$ cat config.mk
export PLATFORM = ihp-sg13g2
export DESIGN_NAME = kernel_run_ctrl
export DESIGN_NICKNAME = d
export VERILOG_FILES = /design/src/rtl/krun_pkg.sv /design/src/rtl/sync_edge_det.sv /design/src/rtl/kernel_run_ctrl.sv
export SDC_FILE = /design/constraint.sdc
export NUM_CORES = 1
export LEC_CHECK = 0
export BUFFER_PORTS_ARGS = -buffer_cell sg13g2_buf_2
export CELL_PAD_IN_SITES_DETAIL_PLACEMENT = 0
export CELL_PAD_IN_SITES_GLOBAL_PLACEMENT = 1
export CORE_MARGIN = 20
export CORE_UTILIZATION = 40
export CTS_CLUSTER_DIAMETER = 50
export DETAILED_ROUTE_END_ITERATION = 8
export GPL_TIMING_DRIVEN = 1
export MAX_ROUTING_LAYER = Metal4
export PLACE_DENSITY_LB_ADDON = 0.1
export RECOVER_POWER = 25
export SYNTH_ARGS = -nofsm -noshare
export SYNTH_HDL_FRONTEND = slang
export SYNTH_SLANG_ARGS = --single-unit
$ cat constraint.sdc
create_clock -name ap_clk -period 1.8 [get_ports ap_clk]
set_input_delay 0.09 -clock ap_clk [delete_from_list [all_inputs] [get_ports ap_clk]]
set_output_delay 0.09 -clock ap_clk [all_outputs]
set_load 0.02 [all_outputs]
$ cat src/rtl/krun_pkg.sv
// krun_pkg: shared widths, dataset count and run-controller state encoding
package krun_pkg;
   localparam int KRUN_CNT_W       = 16;
   localparam int KRUN_DATASET_NUM = 8;
   localparam int KRUN_DS_W        = (KRUN_DATASET_NUM > 1) ? $clog2(KRUN_DATASET_NUM) : 1;
   localparam int KRUN_GAP_W       = 8;
   localparam int KRUN_CYC_W       = 32;
   typedef logic [2:0] krun_state_t;
   localparam krun_state_t IDLE      = 3'd0;
   localparam krun_state_t ARM       = 3'd1;
   localparam krun_state_t START     = 3'd2;
   localparam krun_state_t WAIT_DONE = 3'd3;
   localparam krun_state_t GAP       = 3'd4;
   localparam krun_state_t FINISH    = 3'd5;
endpackage

$ cat src/rtl/sync_edge_det.sv
// sync_edge_det: 2-flop synchronizer plus registered rising-edge pulse
module sync_edge_det (
   input  logic ap_clk,
   input  logic ap_rst_n,
   input  logic d,
   output logic rise
);
   logic [2:0] s;
   always_ff @(posedge ap_clk or negedge ap_rst_n) begin
      if (!ap_rst_n) begin
         s    <= '0;
         rise <= 1'b0;
      end else begin
         s    <= {s[1:0], d};
         rise <= s[1] & ~s[2];
      end
   end
endmodule

$ cat src/rtl/kernel_run_ctrl.sv
// kernel_run_ctrl: batches back-to-back ap_ctrl_hs kernel runs with a gap and dataset stepping
// KRUN_CYCLE_STATS_EN adds last_run_cyc / batch_cyc cycle statistics
module kernel_run_ctrl
   import krun_pkg::*;
#(
   parameter int CNT_W       = KRUN_CNT_W,
   parameter int DATASET_NUM = KRUN_DATASET_NUM,
   parameter int DS_W        = KRUN_DS_W,
   parameter int GAP_W       = KRUN_GAP_W
`ifdef KRUN_CYCLE_STATS_EN
   ,parameter int CYC_W      = KRUN_CYC_W
`endif
) (
   input  logic             ap_clk,
   input  logic             ap_rst_n,
   input  logic             trig_in,
   input  logic             stop_req,
   input  logic [CNT_W-1:0] run_count_cfg,
   input  logic [GAP_W-1:0] gap_cfg,
   output logic             kern_ap_start,
   input  logic             kern_ap_ready,
   input  logic             kern_ap_done,
   input  logic             kern_ap_idle,
   output logic [DS_W-1:0]  dataset_sel,
   output logic             dataset_adv,
   output logic             busy,
   output logic             batch_done,
   output logic [CNT_W-1:0] iter_cnt
`ifdef KRUN_CYCLE_STATS_EN
   ,output logic [CYC_W-1:0] last_run_cyc,
   output logic [CYC_W-1:0]  batch_cyc
`endif
);
   krun_state_t      st, nxt;
   logic             trig_rise, stop_p, stop, done_ev, fin;
   logic [CNT_W-1:0] cnt_l;
   logic [GAP_W-1:0] gap_l, gcnt;

   sync_edge_det u_trig (.ap_clk(ap_clk), .ap_rst_n(ap_rst_n), .d(trig_in), .rise(trig_rise));

   // ready+done together in START counts as a completed run
   always_comb begin
      stop    = stop_p | stop_req;
      done_ev = kern_ap_done && (st == WAIT_DONE || (st == START && kern_ap_ready));
      fin     = stop || (cnt_l != '0 && iter_cnt == cnt_l - CNT_W'(1));
      nxt     = fin ? FINISH : (gap_l == '0 ? ARM : GAP);
   end

   always_ff @(posedge ap_clk or negedge ap_rst_n) begin
      if (!ap_rst_n) begin
         st            <= IDLE;
         kern_ap_start <= 1'b0;
         dataset_sel   <= '0;
         dataset_adv   <= 1'b0;
         busy          <= 1'b0;
         batch_done    <= 1'b0;
         iter_cnt      <= '0;
         cnt_l         <= '0;
         gap_l         <= '0;
         gcnt          <= '0;
         stop_p        <= 1'b0;
      end else begin
         dataset_adv <= 1'b0;
         batch_done  <= 1'b0;
         stop_p      <= (st != IDLE && st != FINISH) && stop;
         if (done_ev) begin
            iter_cnt    <= &iter_cnt ? iter_cnt : iter_cnt + CNT_W'(1);
            dataset_adv <= 1'b1;
            dataset_sel <= (dataset_sel == DS_W'(DATASET_NUM - 1)) ? '0 : dataset_sel + DS_W'(1);
            gcnt        <= gap_l - GAP_W'(1);
         end
         case (st)
            IDLE: if (trig_rise) begin
               iter_cnt <= '0;
               cnt_l    <= run_count_cfg;
               gap_l    <= gap_cfg;
               busy     <= 1'b1;
               st       <= ARM;
            end
            ARM: if (stop) st <= FINISH;
               else if (kern_ap_idle) begin
                  kern_ap_start <= 1'b1;
                  st            <= START;
               end
            START: if (kern_ap_ready) begin
               kern_ap_start <= 1'b0;
               st            <= kern_ap_done ? nxt : WAIT_DONE;
            end
            WAIT_DONE: if (kern_ap_done) st <= nxt;
            GAP: if (stop) st <= FINISH;
               else if (gcnt == '0) st <= ARM;
               else gcnt <= gcnt - GAP_W'(1);
            FINISH: begin
               busy       <= 1'b0;
               batch_done <= 1'b1;
               st         <= IDLE;
            end
            default: st <= IDLE;
         endcase
      end
   end

`ifdef KRUN_CYCLE_STATS_EN
   logic [CYC_W-1:0] run_cyc;
   always_ff @(posedge ap_clk or negedge ap_rst_n) begin
      if (!ap_rst_n) begin
         run_cyc      <= '0;
         last_run_cyc <= '0;
         batch_cyc    <= '0;
      end else begin
         run_cyc   <= (st == START || st == WAIT_DONE) ? run_cyc + CYC_W'(1) : '0;
         batch_cyc <= (st == IDLE && trig_rise) ? '0 :
                      (busy && !(&batch_cyc)) ? batch_cyc + CYC_W'(1) : batch_cyc;
         if (done_ev) last_run_cyc <= run_cyc + CYC_W'(1);
      end
   end
`endif
endmodule

==> impl_metrics.xml, run 1 <==
<?xml version="1.0" encoding="UTF-8"?>
<metrics>
  <group name="die">
    <metric name="die_y" unit="um">165.5</metric>
    <metric name="core-area" unit="um2">15150</metric>
    <metric name="floorplan.io_pins" unit="">54</metric>
    <metric name="nWellTaps" unit="">0</metric>
    <metric name="die_area" unit="um2">27390</metric>
    <metric name="initial_utilization" unit="">0.4157</metric>
    <metric name="placement_rows" unit="">32</metric>
    <metric name="die_w" unit="um">165.5</metric>
  </group>
  <group name="placed_design">
    <metric name="hpwl" unit="um">9353</metric>
    <metric name="post_dp_cell_area" unit="um2">6882</metric>
    <metric name="total_instance_count_after_detailed_placement" unit="">429</metric>
    <metric name="numPortBuffers" unit="">53</metric>
    <metric name="gp_congestion" unit="">0.6039</metric>
  </group>
  <group name="clocking">
    <metric name="post-cts-setup-buffers" unit="">0</metric>
    <metric name="max-clock-path-buffers" unit="">2</metric>
    <metric name="number_of_levels_in_the_clock_h_tree" unit="">4</metric>
    <metric name="cts_root_buffer" unit="">buf_4</metric>
    <metric name="cts.sink_count" unit="">63</metric>
    <metric name="tritoncts" unit="">done</metric>
    <metric name="cts-buffers-inserted" unit="">17</metric>
    <metric name="worstSkewPairLatency" unit="ns">0.33</metric>
    <metric name="path_clk_slew" unit="ns">0.03</metric>
  </group>
  <group name="final_layout">
    <metric name="layout.nets" unit="">506</metric>
    <metric name="stdcell_count" unit="">474</metric>
    <metric name="area_delta_synth_final" unit="%">22.12</metric>
    <metric name="final_area" unit="um2">7693</metric>
    <metric name="final_layout_size_suffix_gt1_frac" unit="">0.1414</metric>
    <metric name="antenna_cells_inserted" unit="">0</metric>
    <metric name="final_util" unit="">0.5077</metric>
  </group>
  <group name="timing">
    <metric name="rsz0062_at_grt" unit="">false</metric>
    <metric name="fanout_violations" unit="">1</metric>
    <metric name="fin_worst_skew" unit="ns">0.004453</metric>
    <metric name="clock_period_minus_worst_slack" unit="ns">1.599</metric>
    <metric name="fin_crit_sh" unit="">0.8881</metric>
    <metric name="timing.fmax" unit="MHz">625.6</metric>
    <metric name="relSlewSlack" unit="">0.8565</metric>
    <metric name="timing.final.hold_violations" unit="">0</metric>
    <metric name="hold_ws" unit="ns">0.03692</metric>
    <metric name="finalSetupViolations" unit="">0</metric>
    <metric name="worstMarginPinSlew" unit="ns">0.3597</metric>
    <metric name="max_slew_vio_count" unit="">0</metric>
    <metric name="final.setup.tns" unit="ns">0</metric>
  </group>
  <group name="logic_synthesis">
    <metric name="post_synth_most_frequent_cells" unit="">dfrbpq_1, a21oi_1, mux2_1, nor3_1, o21ai_1</metric>
    <metric name="mappedNetlistNets" unit="">390</metric>
    <metric name="synthesis.yosys.warnings" unit="">1</metric>
    <metric name="seq_area_frac_synth" unit="">0.4899</metric>
    <metric name="most_used_standard_cell_by_instance_count_after_synthesis" unit="">dfrbpq_1</metric>
    <metric name="commonest_register_cell_after_synthesis" unit="">dfrbpq_1</metric>
    <metric name="synth_cell_type_count" unit="">36</metric>
    <metric name="yosys_reg_bits" unit="">63</metric>
    <metric name="syn_inst" unit="">359</metric>
    <metric name="avgSynthCellArea" unit="um2">17.55</metric>
    <metric name="yosys.area.top_type_share" unit="">0.4899</metric>
    <metric name="post_synth_instance_area" unit="um2">6300</metric>
    <metric name="post-synth-top-area-cell" unit="">dfrbpq_1</metric>
    <metric name="synthTopCellsByArea" unit="">dfrbpq_1, mux2_1, xnor2_1</metric>
  </group>
  <group name="drt">
    <metric name="residual_drc" unit="">0</metric>
    <metric name="dr.first_iter.drc_count" unit="">200</metric>
    <metric name="route.antenna.remaining_nets" unit="">0</metric>
    <metric name="route.vias.total" unit="">2909</metric>
    <metric name="drt-total-wl" unit="um">12350</metric>
    <metric name="detail_route.vias_per_cell" unit="">6.137</metric>
    <metric name="post_drt_wl_per_cell" unit="um">26.06</metric>
    <metric name="first_pass_iteration_count_of_the_detailed_router" unit="">4</metric>
  </group>
  <group name="global_route">
    <metric name="grt_pass1_vias" unit="">3057</metric>
    <metric name="grt_util_all_layers" unit="">0.09062</metric>
    <metric name="largest_net_degree_at_the_start_of_global_routing" unit="">17</metric>
    <metric name="gr-max-usage-layer" unit="">Metal2</metric>
    <metric name="global_route.usage.metal2" unit="">0.1708</metric>
    <metric name="grt_use_metal3" unit="">0.09870</metric>
    <metric name="grt_antenna_before_repair" unit="">0</metric>
    <metric name="grt.metal4_usage" unit="">0</metric>
    <metric name="grt_pass1_wl" unit="um">20010</metric>
    <metric name="globalRoute.totalOverflow" unit="">0</metric>
  </group>
  <group name="critical_path">
    <metric name="crit_path_from" unit="">cnt_l[1]$_DFFE_PN0P_</metric>
    <metric name="r2r_end" unit="">st[0]$_DFFE_PN0P_</metric>
    <metric name="crit_path_start_kind" unit="">flop</metric>
    <metric name="critical_path.endpoint_type" unit="">flop</metric>
    <metric name="ff2ff_path_depth" unit="">6</metric>
    <metric name="critical-path-top-delay-family" unit="">simple AND/OR/NAND/NOR gates</metric>
    <metric name="timing.critical_path.mode_cell" unit="">a221oi_1</metric>
    <metric name="crit_cells" unit="">6</metric>
    <metric name="crit_path_top_delay_cell" unit="">nor4_2</metric>
    <metric name="rrSetupSlack" unit="ns">0.20</metric>
    <metric name="sum_of_buffers_and_inverters_on_the_critical_path" unit="">0</metric>
    <metric name="criticalPathCategory" unit="">reg -&gt; reg</metric>
    <metric name="slowest_delay" unit="ns">0.27</metric>
    <metric name="timing.critical_path.fanout_max" unit="">6</metric>
    <metric name="cp_data_required_time" unit="ns">1.98</metric>
    <metric name="critical_path_cell_sequence" unit="">nor4_2, nand3_1, or3_1, a221oi_1, nand4_1, a221oi_1</metric>
    <metric name="beginning_of_the_worst_register_to_register_path" unit="">cnt_l[1]$_DFFE_PN0P_</metric>
    <metric name="endpoint" unit="">st[0]$_DFFE_PN0P_</metric>
    <metric name="arrival" unit="ns">1.78</metric>
  </group>
  <group name="power">
    <metric name="pwr_density_cell" unit="nW/um2">680.1</metric>
    <metric name="power.sequential.fraction" unit="">0.557</metric>
    <metric name="p_comb_frac" unit="">0.238</metric>
    <metric name="power.switching_fraction" unit="">0.2576</metric>
    <metric name="p_clk_frac" unit="">0.205</metric>
    <metric name="net-switching-power" unit="mW">1.348</metric>
    <metric name="cellInternalPower" unit="mW">3.884</metric>
    <metric name="irDropWorstVdd" unit="mV">11.12</metric>
    <metric name="p_leak" unit="nW">511.5</metric>
  </group>
  <group name="run">
    <metric name="timing.max_cap.violations" unit="">0</metric>
  </group>
  <group name="status">
    <metric name="violations" unit="">fanout limit</metric>
    <metric name="run_status" unit="">finished, violations left</metric>
  </group>
  <group name="worst_hold_path">
    <metric name="classification_of_the_worst_slack_hold_path" unit="">in -&gt; reg</metric>
  </group>
</metrics>
[cell type report]
class | instances | area, um2
clock buffers | 17 | 391.9
clock inverters | 1 | 5.443
fillers | 871 | 7461
inverters | 18 | 99.79
multi-input cells | 266 | 3003
flip-flops and latches | 63 | 3086
repair buffers | 109 | 1107
[cell usage in the layout, fill, tap and decap left out]
| cell | count |
|---|---|
| buf_1 | 43 |
| a21o_1 | 4 |
| mux2_2 | 3 |
| a221oi_1 | 3 |
| nand4_1 | 9 |
| nand3b_1 | 5 |
| xnor2_1 | 19 |
| nor2_1 | 20 |
| inv_2 | 1 |
| dlygate4sd3_1 | 27 |
| nor4_2 | 3 |
| nor4_1 | 8 |
| buf_2 | 39 |
| nor2b_1 | 5 |
| a21oi_1 | 28 |
| xor2_1 | 10 |
| or3_1 | 7 |
| a22oi_1 | 7 |
| or4_2 | 1 |
| nand3_1 | 16 |
| and3_1 | 4 |
| buf_8 | 16 |
| or2_1 | 6 |
| nand2_1 | 18 |
| nand2b_2 | 1 |
| mux4_1 | 1 |
| and2_1 | 3 |
| and4_1 | 4 |
| or4_1 | 1 |
| mux2_1 | 24 |
| dfrbpq_1 | 63 |
| inv_1 | 18 |
| buf_4 | 1 |
| nor3_2 | 1 |
| nand2b_1 | 7 |
| nor3_1 | 24 |
| nor2b_2 | 1 |
| o21ai_1 | 23 |
[through the flow]
stage          total power, mW  setup WS [ns]
3_3_place_gp             4.162         0.2868
6_report                 5.232         0.2014
4_1_cts                  5.291         0.1894
5_1_grt                  5.526        0.02061
2_1_floorplan            3.798         0.4320
3_5_place_dp             4.165         0.2016
[per-layer routing]
metal	part of all wire	wire, um
Metal2	0.58	7153
Metal3	0.41	5065
Metal5	0	0
Metal4	0.011	134
[power by group through the flow]
stage / sequential (mW) / clock, mW / combinational [mW]
2_1_floorplan: 2.88 / 0 / 0.917
3_3_place_gp: 2.93 / 0 / 1.23
3_5_place_dp: 2.94 / 0 / 1.23
4_1_cts: 2.92 / 1.10 / 1.27
5_1_grt: 2.97 / 1.16 / 1.39
6_report: 2.92 / 1.07 / 1.24
[how the worst min path moves through the flow]
stage | startpoint | cells after the start | end
2_1_floorplan | trig_in | 0 | u_trig.s[0]$_DFF_PN0_
3_3_place_gp | trig_in | 1 | u_trig.s[0]$_DFF_PN0_
3_5_place_dp | trig_in | 1 | u_trig.s[0]$_DFF_PN0_
4_1_cts | kern_ap_ready | 4 | kern_ap_start$_DFFE_PN0P_
5_1_grt | kern_ap_ready | 4 | kern_ap_start$_DFFE_PN0P_
6_report | kern_ap_ready | 4 | kern_ap_start$_DFFE_PN0P_
[cell families (layout without fill, tap and decap cells)]
group           after synthesis  count (layout)  share of synthesized area
simple gates                144             144                     0.2247
compound gates               65              65                     0.1005
flops                        63              63                     0.4899
buf+inv                      30             145                    0.03341
xor+xnor                     29              29                    0.06682
mux                          28              28                    0.08468
[worst min-delay path: cells and delay by family]
kind / cells / cell delay [ns]
simple gates: 2 / 0.09
compound gates: 1 / 0.06
buf+inv: 1 / 0.07
[sequential cells by signal, summed over array words and instances (netlist names), 3 cells and up]
signal / flops
iter_cnt: 16
gap_l: 8
dataset_sel: 3
st: 3
gcnt: 8
u_trig.s: 3
cnt_l: 16
[what timing repair did]
action / 4_1_cts / 5_1_grt
hold buffers: 27 / 0
endpoints found under the hold margin: 31 / 0
gates resized for setup: 0 / 0
Note: power is estimated with default switching activity, not from simulation.
==> run 2, diff against run 1 <==
--- a/config.mk
+++ b/config.mk
@@ -8,6 +8,7 @@
 export BUFFER_PORTS_ARGS = -buffer_cell sg13g2_buf_2
 export CELL_PAD_IN_SITES_DETAIL_PLACEMENT = 0
 export CELL_PAD_IN_SITES_GLOBAL_PLACEMENT = 1
+export CORE_ASPECT_RATIO = 1.5
 export CORE_MARGIN = 20
 export CORE_UTILIZATION = 40
 export CTS_CLUSTER_DIAMETER = 50
@@ -16,6 +17,7 @@
 export MAX_ROUTING_LAYER = Metal4
 export PLACE_DENSITY_LB_ADDON = 0.1
 export RECOVER_POWER = 25
+export SKIP_LAST_GASP = 1
 export SYNTH_ARGS = -nofsm -noshare
 export SYNTH_HDL_FRONTEND = slang
 export SYNTH_SLANG_ARGS = --single-unit
==> impl_metrics.xml, run 2 (synthesized netlist as in run 1, its figures left out) <==
<?xml version="1.0" encoding="UTF-8"?>
<metrics>
  <group name="die">
    <metric name="floorplan.io_pins" unit="">54</metric>
    <metric name="core-area" unit="um2">15070</metric>
    <metric name="die_area" unit="um2">27600</metric>
    <metric name="die_y" unit="um">193.7</metric>
    <metric name="placement_rows" unit="">39</metric>
    <metric name="nWellTaps" unit="">0</metric>
    <metric name="die_w" unit="um">142.5</metric>
    <metric name="initial_utilization" unit="">0.4180</metric>
  </group>
  <group name="drt">
    <metric name="residual_drc" unit="">0</metric>
    <metric name="route.vias.total" unit="">2929</metric>
    <metric name="dr.first_iter.drc_count" unit="">142</metric>
    <metric name="drt-total-wl" unit="um">13040</metric>
    <metric name="detail_route.vias_per_cell" unit="">6.179</metric>
    <metric name="first_pass_iteration_count_of_the_detailed_router" unit="">4</metric>
    <metric name="post_drt_wl_per_cell" unit="um">27.52</metric>
    <metric name="route.antenna.remaining_nets" unit="">0</metric>
  </group>
  <group name="critical_path">
    <metric name="criticalPathCategory" unit="">reg -&gt; reg</metric>
    <metric name="crit_path_top_delay_cell" unit="">nand4_1</metric>
    <metric name="crit_path_start_kind" unit="">flop</metric>
    <metric name="slowest_delay" unit="ns">0.37</metric>
    <metric name="timing.critical_path.fanout_max" unit="">6</metric>
    <metric name="arrival" unit="ns">1.79</metric>
    <metric name="timing.critical_path.mode_cell" unit="">nand4_1</metric>
    <metric name="cp_data_required_time" unit="ns">1.94</metric>
    <metric name="critical_path.endpoint_type" unit="">flop</metric>
    <metric name="critical_path_cell_sequence" unit="">nor4_2, nand4_1, or3_1, nand4_1, nand4_1, a221oi_1</metric>
  </group>
  <group name="placed_design">
    <metric name="numPortBuffers" unit="">53</metric>
    <metric name="gp_congestion" unit="">0.6164</metric>
    <metric name="hpwl" unit="um">10220</metric>
  </group>
  <group name="final_layout">
    <metric name="antenna_cells_inserted" unit="">0</metric>
    <metric name="final_layout_size_suffix_gt1_frac" unit="">0.1730</metric>
    <metric name="layout.nets" unit="">506</metric>
    <metric name="final.fill_count" unit="">817</metric>
    <metric name="area_delta_synth_final" unit="%">28.31</metric>
    <metric name="layout.cells.most_common_list" unit="">dfrbpq_1, buf_2, buf_1</metric>
    <metric name="reg.largest.list" unit="">cnt_l x16, iter_cnt x16</metric>
    <metric name="layout.cells.most_common" unit="">dfrbpq_1</metric>
  </group>
  <group name="clocking">
    <metric name="max-clock-path-buffers" unit="">2</metric>
    <metric name="cts_resized" unit="">0</metric>
    <metric name="number_of_levels_in_the_clock_h_tree" unit="">4</metric>
    <metric name="cts_root_buffer" unit="">buf_8</metric>
    <metric name="tritoncts" unit="">done</metric>
    <metric name="cts-buffers-inserted" unit="">17</metric>
    <metric name="post-cts-setup-buffers" unit="">0</metric>
    <metric name="path_clk_slew" unit="ns">0.03</metric>
    <metric name="worstSkewPairLatency" unit="ns">0.30</metric>
    <metric name="cts.sink_count" unit="">63</metric>
  </group>
  <group name="global_route">
    <metric name="grt_util_all_layers" unit="">0.09600</metric>
    <metric name="grt_antenna_before_repair" unit="">0</metric>
    <metric name="globalRoute.totalOverflow" unit="">0</metric>
    <metric name="grt_pass1_wl" unit="um">20760</metric>
    <metric name="largest_net_degree_at_the_start_of_global_routing" unit="">17</metric>
    <metric name="grt_pass1_vias" unit="">3099</metric>
  </group>
  <group name="timing">
    <metric name="max_slew_vio_count" unit="">0</metric>
    <metric name="fin_worst_skew" unit="ns">0.008284</metric>
    <metric name="fanout_violations" unit="">1</metric>
    <metric name="worstMarginPinSlew" unit="ns">0.3445</metric>
    <metric name="final.setup.tns" unit="ns">0</metric>
    <metric name="clock_period_minus_worst_slack" unit="ns">1.651</metric>
    <metric name="fin_crit_sh" unit="">0.9171</metric>
    <metric name="rsz0062_at_grt" unit="">false</metric>
    <metric name="finalSetupViolations" unit="">0</metric>
    <metric name="timing.final.hold_violations" unit="">0</metric>
    <metric name="relSlewSlack" unit="">0.8626</metric>
    <metric name="timing.fmax" unit="MHz">605.8</metric>
    <metric name="hold_ws" unit="ns">0.08358</metric>
  </group>
  <group name="worst_hold_path">
    <metric name="classification_of_the_worst_slack_hold_path" unit="">in -&gt; reg</metric>
  </group>
  <group name="power">
    <metric name="irDropWorstVdd" unit="mV">6.019</metric>
    <metric name="pwr_density_cell" unit="nW/um2">746.9</metric>
    <metric name="p_leak" unit="nW">495.6</metric>
  </group>
  <group name="status">
    <metric name="run_status" unit="">finished, violations left</metric>
    <metric name="violations" unit="">fanout limit</metric>
  </group>
  <group name="run">
    <metric name="timing.max_cap.violations" unit="">0</metric>
  </group>
</metrics>
run 2: changes by cell type in the layout (fill, tap and decap cells not counted):
| cell | previous run | this run |
|---|---|---|
| buf_1 | 43 | 29 |
| buf_16 | 0 | 16 |
| buf_2 | 39 | 53 |
| buf_4 | 1 | 0 |
| buf_8 | 16 | 2 |
| dlygate4sd3_1 | 27 | 26 |
run 2: metal layers:
layer   up-vias  global-route usage  wire length (um)
Metal1     1576                   -                 -
Metal2     1327              0.1909              7888
Metal3       26             0.09687              5049
Metal4        0                   0               106
Metal5        -                   -                 0
run 2: critical path, delay by kind of cell, from the launching register on:
family	cells	cell delay, ns
flip-flops	1	0.23
AND/OR/NAND/NOR	5	1.09
AO/OA/AOI/OAI	1	0.18
run 2: what timing repair did:
action,CTS,global route
endpoints found under the setup margin,0,0
hold endpoints to repair,26,0
hold buffers,26,0
run 2: through the flow:
stage,area [um2],utilization,setup WS (ns),std cells,total power [mW]
3_5_place_dp,6907,0.4583,0.1704,430,4.203
2_1_floorplan,6300,-,0.4320,359,3.798
4_1_cts,8087,0.5365,0.1479,474,6.085
3_3_place_gp,6907,0.4583,0.2783,430,4.195
5_1_grt,8083,0.5363,0.007019,474,6.327
6_report,8083,0.5363,0.1492,474,6.038
run 2: final timing paths:
path,slack [ns],endpoint,start,cells after the start
worst max-delay path,0.15,st[0]$_DFFE_PN0P_,cnt_l[1]$_DFFE_PN0P_,6
worst min-delay path,0.08,kern_ap_start$_DFFE_PN0P_,kern_ap_ready,4
worst max register to register,0.15,st[0]$_DFFE_PN0P_,cnt_l[1]$_DFFE_PN0P_,6
worst min register to register,0.20,u_trig.s[2]$_DFF_PN0_,u_trig.s[1]$_DFF_PN0_,0
max in group asynchronous,0.98,iter_cnt[5]$_DFF_PN0_,ap_rst_n,4
min in group asynchronous,0.12,iter_cnt[12]$_DFF_PN0_,ap_rst_n,1
run 2: power breakdown:
| group | switching [mW] | internal [mW] |
|---|---|---|
| sequential | 0.362 | 2.57 |
| combinational | 0.610 | 0.671 |
| clock | 0.498 | 1.33 |
| total | 1.47 | 4.57 |
run 2: layout make-up:
class	count	area [um2]	area share
Inverter	18	99.79	0.01235
Sequential cell	63	3086	0.3818
Clock buffer	17	749.3	0.09270
Timing Repair Buffer	109	1139	0.1410
Multi-Input combinational cell	266	3003	0.3715
Clock inverter	1	5.443	0.0006734
==> run 3, diff against run 2 <==
--- a/config.mk
+++ b/config.mk
@@ -10,7 +10,7 @@
 export CELL_PAD_IN_SITES_GLOBAL_PLACEMENT = 1
 export CORE_ASPECT_RATIO = 1.5
 export CORE_MARGIN = 20
-export CORE_UTILIZATION = 40
+export CORE_UTILIZATION = 46
 export CTS_CLUSTER_DIAMETER = 50
 export DETAILED_ROUTE_END_ITERATION = 8
 export GPL_TIMING_DRIVEN = 1
@@ -20,4 +20,5 @@
 export SKIP_LAST_GASP = 1
 export SYNTH_ARGS = -nofsm -noshare
 export SYNTH_HDL_FRONTEND = slang
+export SYNTH_HIERARCHICAL = 1
 export SYNTH_SLANG_ARGS = --single-unit
==> impl_metrics.xml, run 3 <==
<?xml version="1.0" encoding="UTF-8"?>
<metrics>
  <group name="status">
    <metric name="run_status" unit="">finished, violations left</metric>
    <metric name="violations" unit="">fanout limit</metric>
  </group>
  <group name="clocking">
    <metric name="tritoncts" unit="">done</metric>
    <metric name="worstSkewPairLatency" unit="ns">0.34</metric>
    <metric name="cts.sink_count" unit="">63</metric>
    <metric name="max-clock-path-buffers" unit="">2</metric>
    <metric name="cts-buffers-inserted" unit="">17</metric>
    <metric name="path_clk_slew" unit="ns">0.03</metric>
    <metric name="cts_root_buffer" unit="">buf_4</metric>
    <metric name="number_of_levels_in_the_clock_h_tree" unit="">4</metric>
  </group>
  <group name="drt">
    <metric name="residual_drc" unit="">0</metric>
    <metric name="dr.first_iter.drc_count" unit="">119</metric>
    <metric name="detail_route.vias_per_cell" unit="">6.105</metric>
    <metric name="post_drt_wl_per_cell" unit="um">26.40</metric>
    <metric name="drt-total-wl" unit="um">12780</metric>
    <metric name="route.vias.total" unit="">2955</metric>
    <metric name="first_pass_iteration_count_of_the_detailed_router" unit="">4</metric>
    <metric name="route.antenna.remaining_nets" unit="">0</metric>
  </group>
  <group name="timing">
    <metric name="fin_worst_skew" unit="ns">0.006913</metric>
    <metric name="clock_period_minus_worst_slack" unit="ns">1.646</metric>
    <metric name="hold_ws" unit="ns">0.01237</metric>
    <metric name="finalSetupViolations" unit="">0</metric>
    <metric name="fanout_violations" unit="">1</metric>
    <metric name="fin_crit_sh" unit="">0.9144</metric>
    <metric name="worstMarginPinSlew" unit="ns">0.3116</metric>
    <metric name="timing.fmax" unit="MHz">607.6</metric>
    <metric name="timing.final.hold_violations" unit="">0</metric>
    <metric name="relSlewSlack" unit="">0.8757</metric>
    <metric name="layout_setup_ws" unit="ns">0.1542</metric>
    <metric name="max_slew_vio_count" unit="">0</metric>
    <metric name="final.setup.tns" unit="ns">0</metric>
  </group>
  <group name="final_layout">
    <metric name="final.fill_count" unit="">700</metric>
    <metric name="final_layout_size_suffix_gt1_frac" unit="">0.1612</metric>
    <metric name="final_util" unit="">0.6001</metric>
    <metric name="reg.largest.list" unit="">cnt_l x16, iter_cnt x16</metric>
    <metric name="layout.cells.most_common_list" unit="">dfrbpq_1, buf_1, buf_2</metric>
    <metric name="antenna_cells_inserted" unit="">0</metric>
    <metric name="final_area" unit="um2">7682</metric>
    <metric name="layout.nets" unit="">516</metric>
    <metric name="stdcell_count" unit="">484</metric>
    <metric name="area_delta_synth_final" unit="%">25.19</metric>
    <metric name="layout.cells.most_common" unit="">dfrbpq_1</metric>
  </group>
  <group name="critical_path">
    <metric name="criticalPathCategory" unit="">reg -&gt; reg</metric>
    <metric name="slowest_delay" unit="ns">0.23</metric>
    <metric name="arrival" unit="ns">1.84</metric>
    <metric name="critical_path_cell_sequence" unit="">nor3_2, and4_1, xnor2_1, or4_1, a221oi_1, nand4_1, buf_1, a221oi_1</metric>
    <metric name="beginning_of_the_worst_register_to_register_path" unit="">cnt_l[1]$_DFFE_PN0P_</metric>
    <metric name="crit_path_start_kind" unit="">flop</metric>
    <metric name="ff2ff_path_depth" unit="">8</metric>
    <metric name="crit_path_from" unit="">cnt_l[1]$_DFFE_PN0P_</metric>
    <metric name="timing.critical_path.fanout_max" unit="">7</metric>
    <metric name="r2r_end" unit="">st[0]$_DFFE_PN0P_</metric>
    <metric name="critical_path.endpoint_type" unit="">flop</metric>
    <metric name="cp_data_required_time" unit="ns">2.00</metric>
    <metric name="timing.critical_path.mode_cell" unit="">a221oi_1</metric>
    <metric name="endpoint" unit="">st[0]$_DFFE_PN0P_</metric>
    <metric name="rrSetupSlack" unit="ns">0.15</metric>
    <metric name="crit_path_top_delay_cell" unit="">and4_1</metric>
  </group>
  <group name="power">
    <metric name="p_leak" unit="nW">364.8</metric>
    <metric name="pwr_density_cell" unit="nW/um2">681.4</metric>
    <metric name="finalPower" unit="mW">5.235</metric>
    <metric name="irDropWorstVdd" unit="mV">6.836</metric>
  </group>
  <group name="logic_synthesis">
    <metric name="post-synth-top-area-cell" unit="">dfrbpq_1</metric>
    <metric name="seq_area_frac_synth" unit="">0.5030</metric>
    <metric name="syn_inst" unit="">354</metric>
    <metric name="synthesis.yosys.warnings" unit="">4</metric>
    <metric name="avgSynthCellArea" unit="um2">17.33</metric>
    <metric name="yosys_reg_bits" unit="">63</metric>
    <metric name="synthTopCellsByArea" unit="">dfrbpq_1, mux2_1, xnor2_1</metric>
    <metric name="commonest_register_cell_after_synthesis" unit="">dfrbpq_1</metric>
    <metric name="yosys.area.top_type_share" unit="">0.5030</metric>
    <metric name="synth_cell_type_count" unit="">35</metric>
    <metric name="mappedNetlistNets" unit="">385</metric>
    <metric name="post_synth_most_frequent_cells" unit="">dfrbpq_1, o21ai_1, nand2_1</metric>
    <metric name="post_synth_instance_area" unit="um2">6136</metric>
    <metric name="most_used_standard_cell_by_instance_count_after_synthesis" unit="">dfrbpq_1</metric>
  </group>
  <group name="die">
    <metric name="die_area" unit="um2">24370</metric>
    <metric name="placement_rows" unit="">36</metric>
    <metric name="die_w" unit="um">134.3</metric>
    <metric name="core-area" unit="um2">12800</metric>
    <metric name="nWellTaps" unit="">0</metric>
    <metric name="floorplan.io_pins" unit="">54</metric>
    <metric name="die_y" unit="um">181.5</metric>
    <metric name="initial_utilization" unit="">0.4793</metric>
  </group>
  <group name="global_route">
    <metric name="largest_net_degree_at_the_start_of_global_routing" unit="">17</metric>
    <metric name="grt_antenna_before_repair" unit="">0</metric>
    <metric name="globalRoute.totalOverflow" unit="">0</metric>
    <metric name="grt_pass1_vias" unit="">2932</metric>
    <metric name="grt_pass1_wl" unit="um">19710</metric>
    <metric name="grt_util_all_layers" unit="">0.1046</metric>
  </group>
  <group name="placed_design">
    <metric name="numPortBuffers" unit="">53</metric>
    <metric name="post_dp_cell_area" unit="um2">6795</metric>
    <metric name="hpwl" unit="um">9538</metric>
    <metric name="gp_congestion" unit="">0.6081</metric>
    <metric name="total_instance_count_after_detailed_placement" unit="">434</metric>
    <metric name="place_worst_setup_slack" unit="ns">0.06470</metric>
  </group>
  <group name="run">
    <metric name="timing.max_cap.violations" unit="">0</metric>
  </group>
  <group name="worst_hold_path">
    <metric name="min_delay_path_depth" unit="">3</metric>
    <metric name="classification_of_the_worst_slack_hold_path" unit="">in -&gt; reg</metric>
  </group>
</metrics>
## run 3: timing repair
| action | in CTS | in global routing |
|---|---|---|
| resized for setup | 0 | 6 |
| hold endpoints to repair | 30 | 0 |
| hold buffers | 27 | 0 |
| endpoints found under the setup margin | 0 | 2 |
| setup buffers | 0 | 5 |
## run 3: where the power goes
part	internal (mW)	switching (mW)
clock network	0.671	0.390
logic	0.658	0.693
registers	2.55	0.270
## run 3: area by class of cell
| cell class | count | area (um2) | area share |
|---|---|---|---|
| Sequential cell | 63 | 3092 | 0.4025 |
| Multi-Input combinational cell | 260 | 2859 | 0.3722 |
| Timing Repair Buffer | 123 | 1223 | 0.1592 |
| Clock buffer | 17 | 391.9 | 0.05102 |
| Inverter | 20 | 110.7 | 0.01441 |
| Clock inverter | 1 | 5.443 | 0.0007085 |
## run 3: metal layers
layer   up-vias  GRT usage  routed length (um)
Metal1     1567          -                   -
Metal4        0   0.001138                 431
Metal5        -          -                   0
Metal2     1314     0.2198                7892
Metal3       74    0.09549                4456
## run 3: worst max-delay path, delay by kind of cell (launching register included)
family                    cells  cell delay, ns
xor gates and xnor gates      1            0.08
buffers and inverters         1            0.12
and+or+nand+nor               4            0.87
DFF                           1            0.20
AOI/OAI and AO/OA             2            0.23
## run 3: how the worst min path moves through the flow
stage	endpoint	startpoint	slack, ns
after floorplan	u_trig/s[0]$_DFF_PN0_	trig_in	0.12
after global placement	u_trig/s[0]$_DFF_PN0_	trig_in	0.18
after global routing	dataset_sel[0]$_DFFE_PN0P_	kern_ap_done	0.03
after detailed placement	u_trig/s[0]$_DFF_PN0_	trig_in	0.18
final	dataset_sel[0]$_DFFE_PN0P_	kern_ap_done	0.01
after CTS	dataset_sel[0]$_DFFE_PN0P_	kern_ap_done	0.004
## run 3: logic make-up after synthesis
logic type / synth area share
xor+xnor: 0.07097
buf+inv: 0.03401
compound gates: 0.1120
flops: 0.5030
simple gates: 0.2117
mux: 0.06831
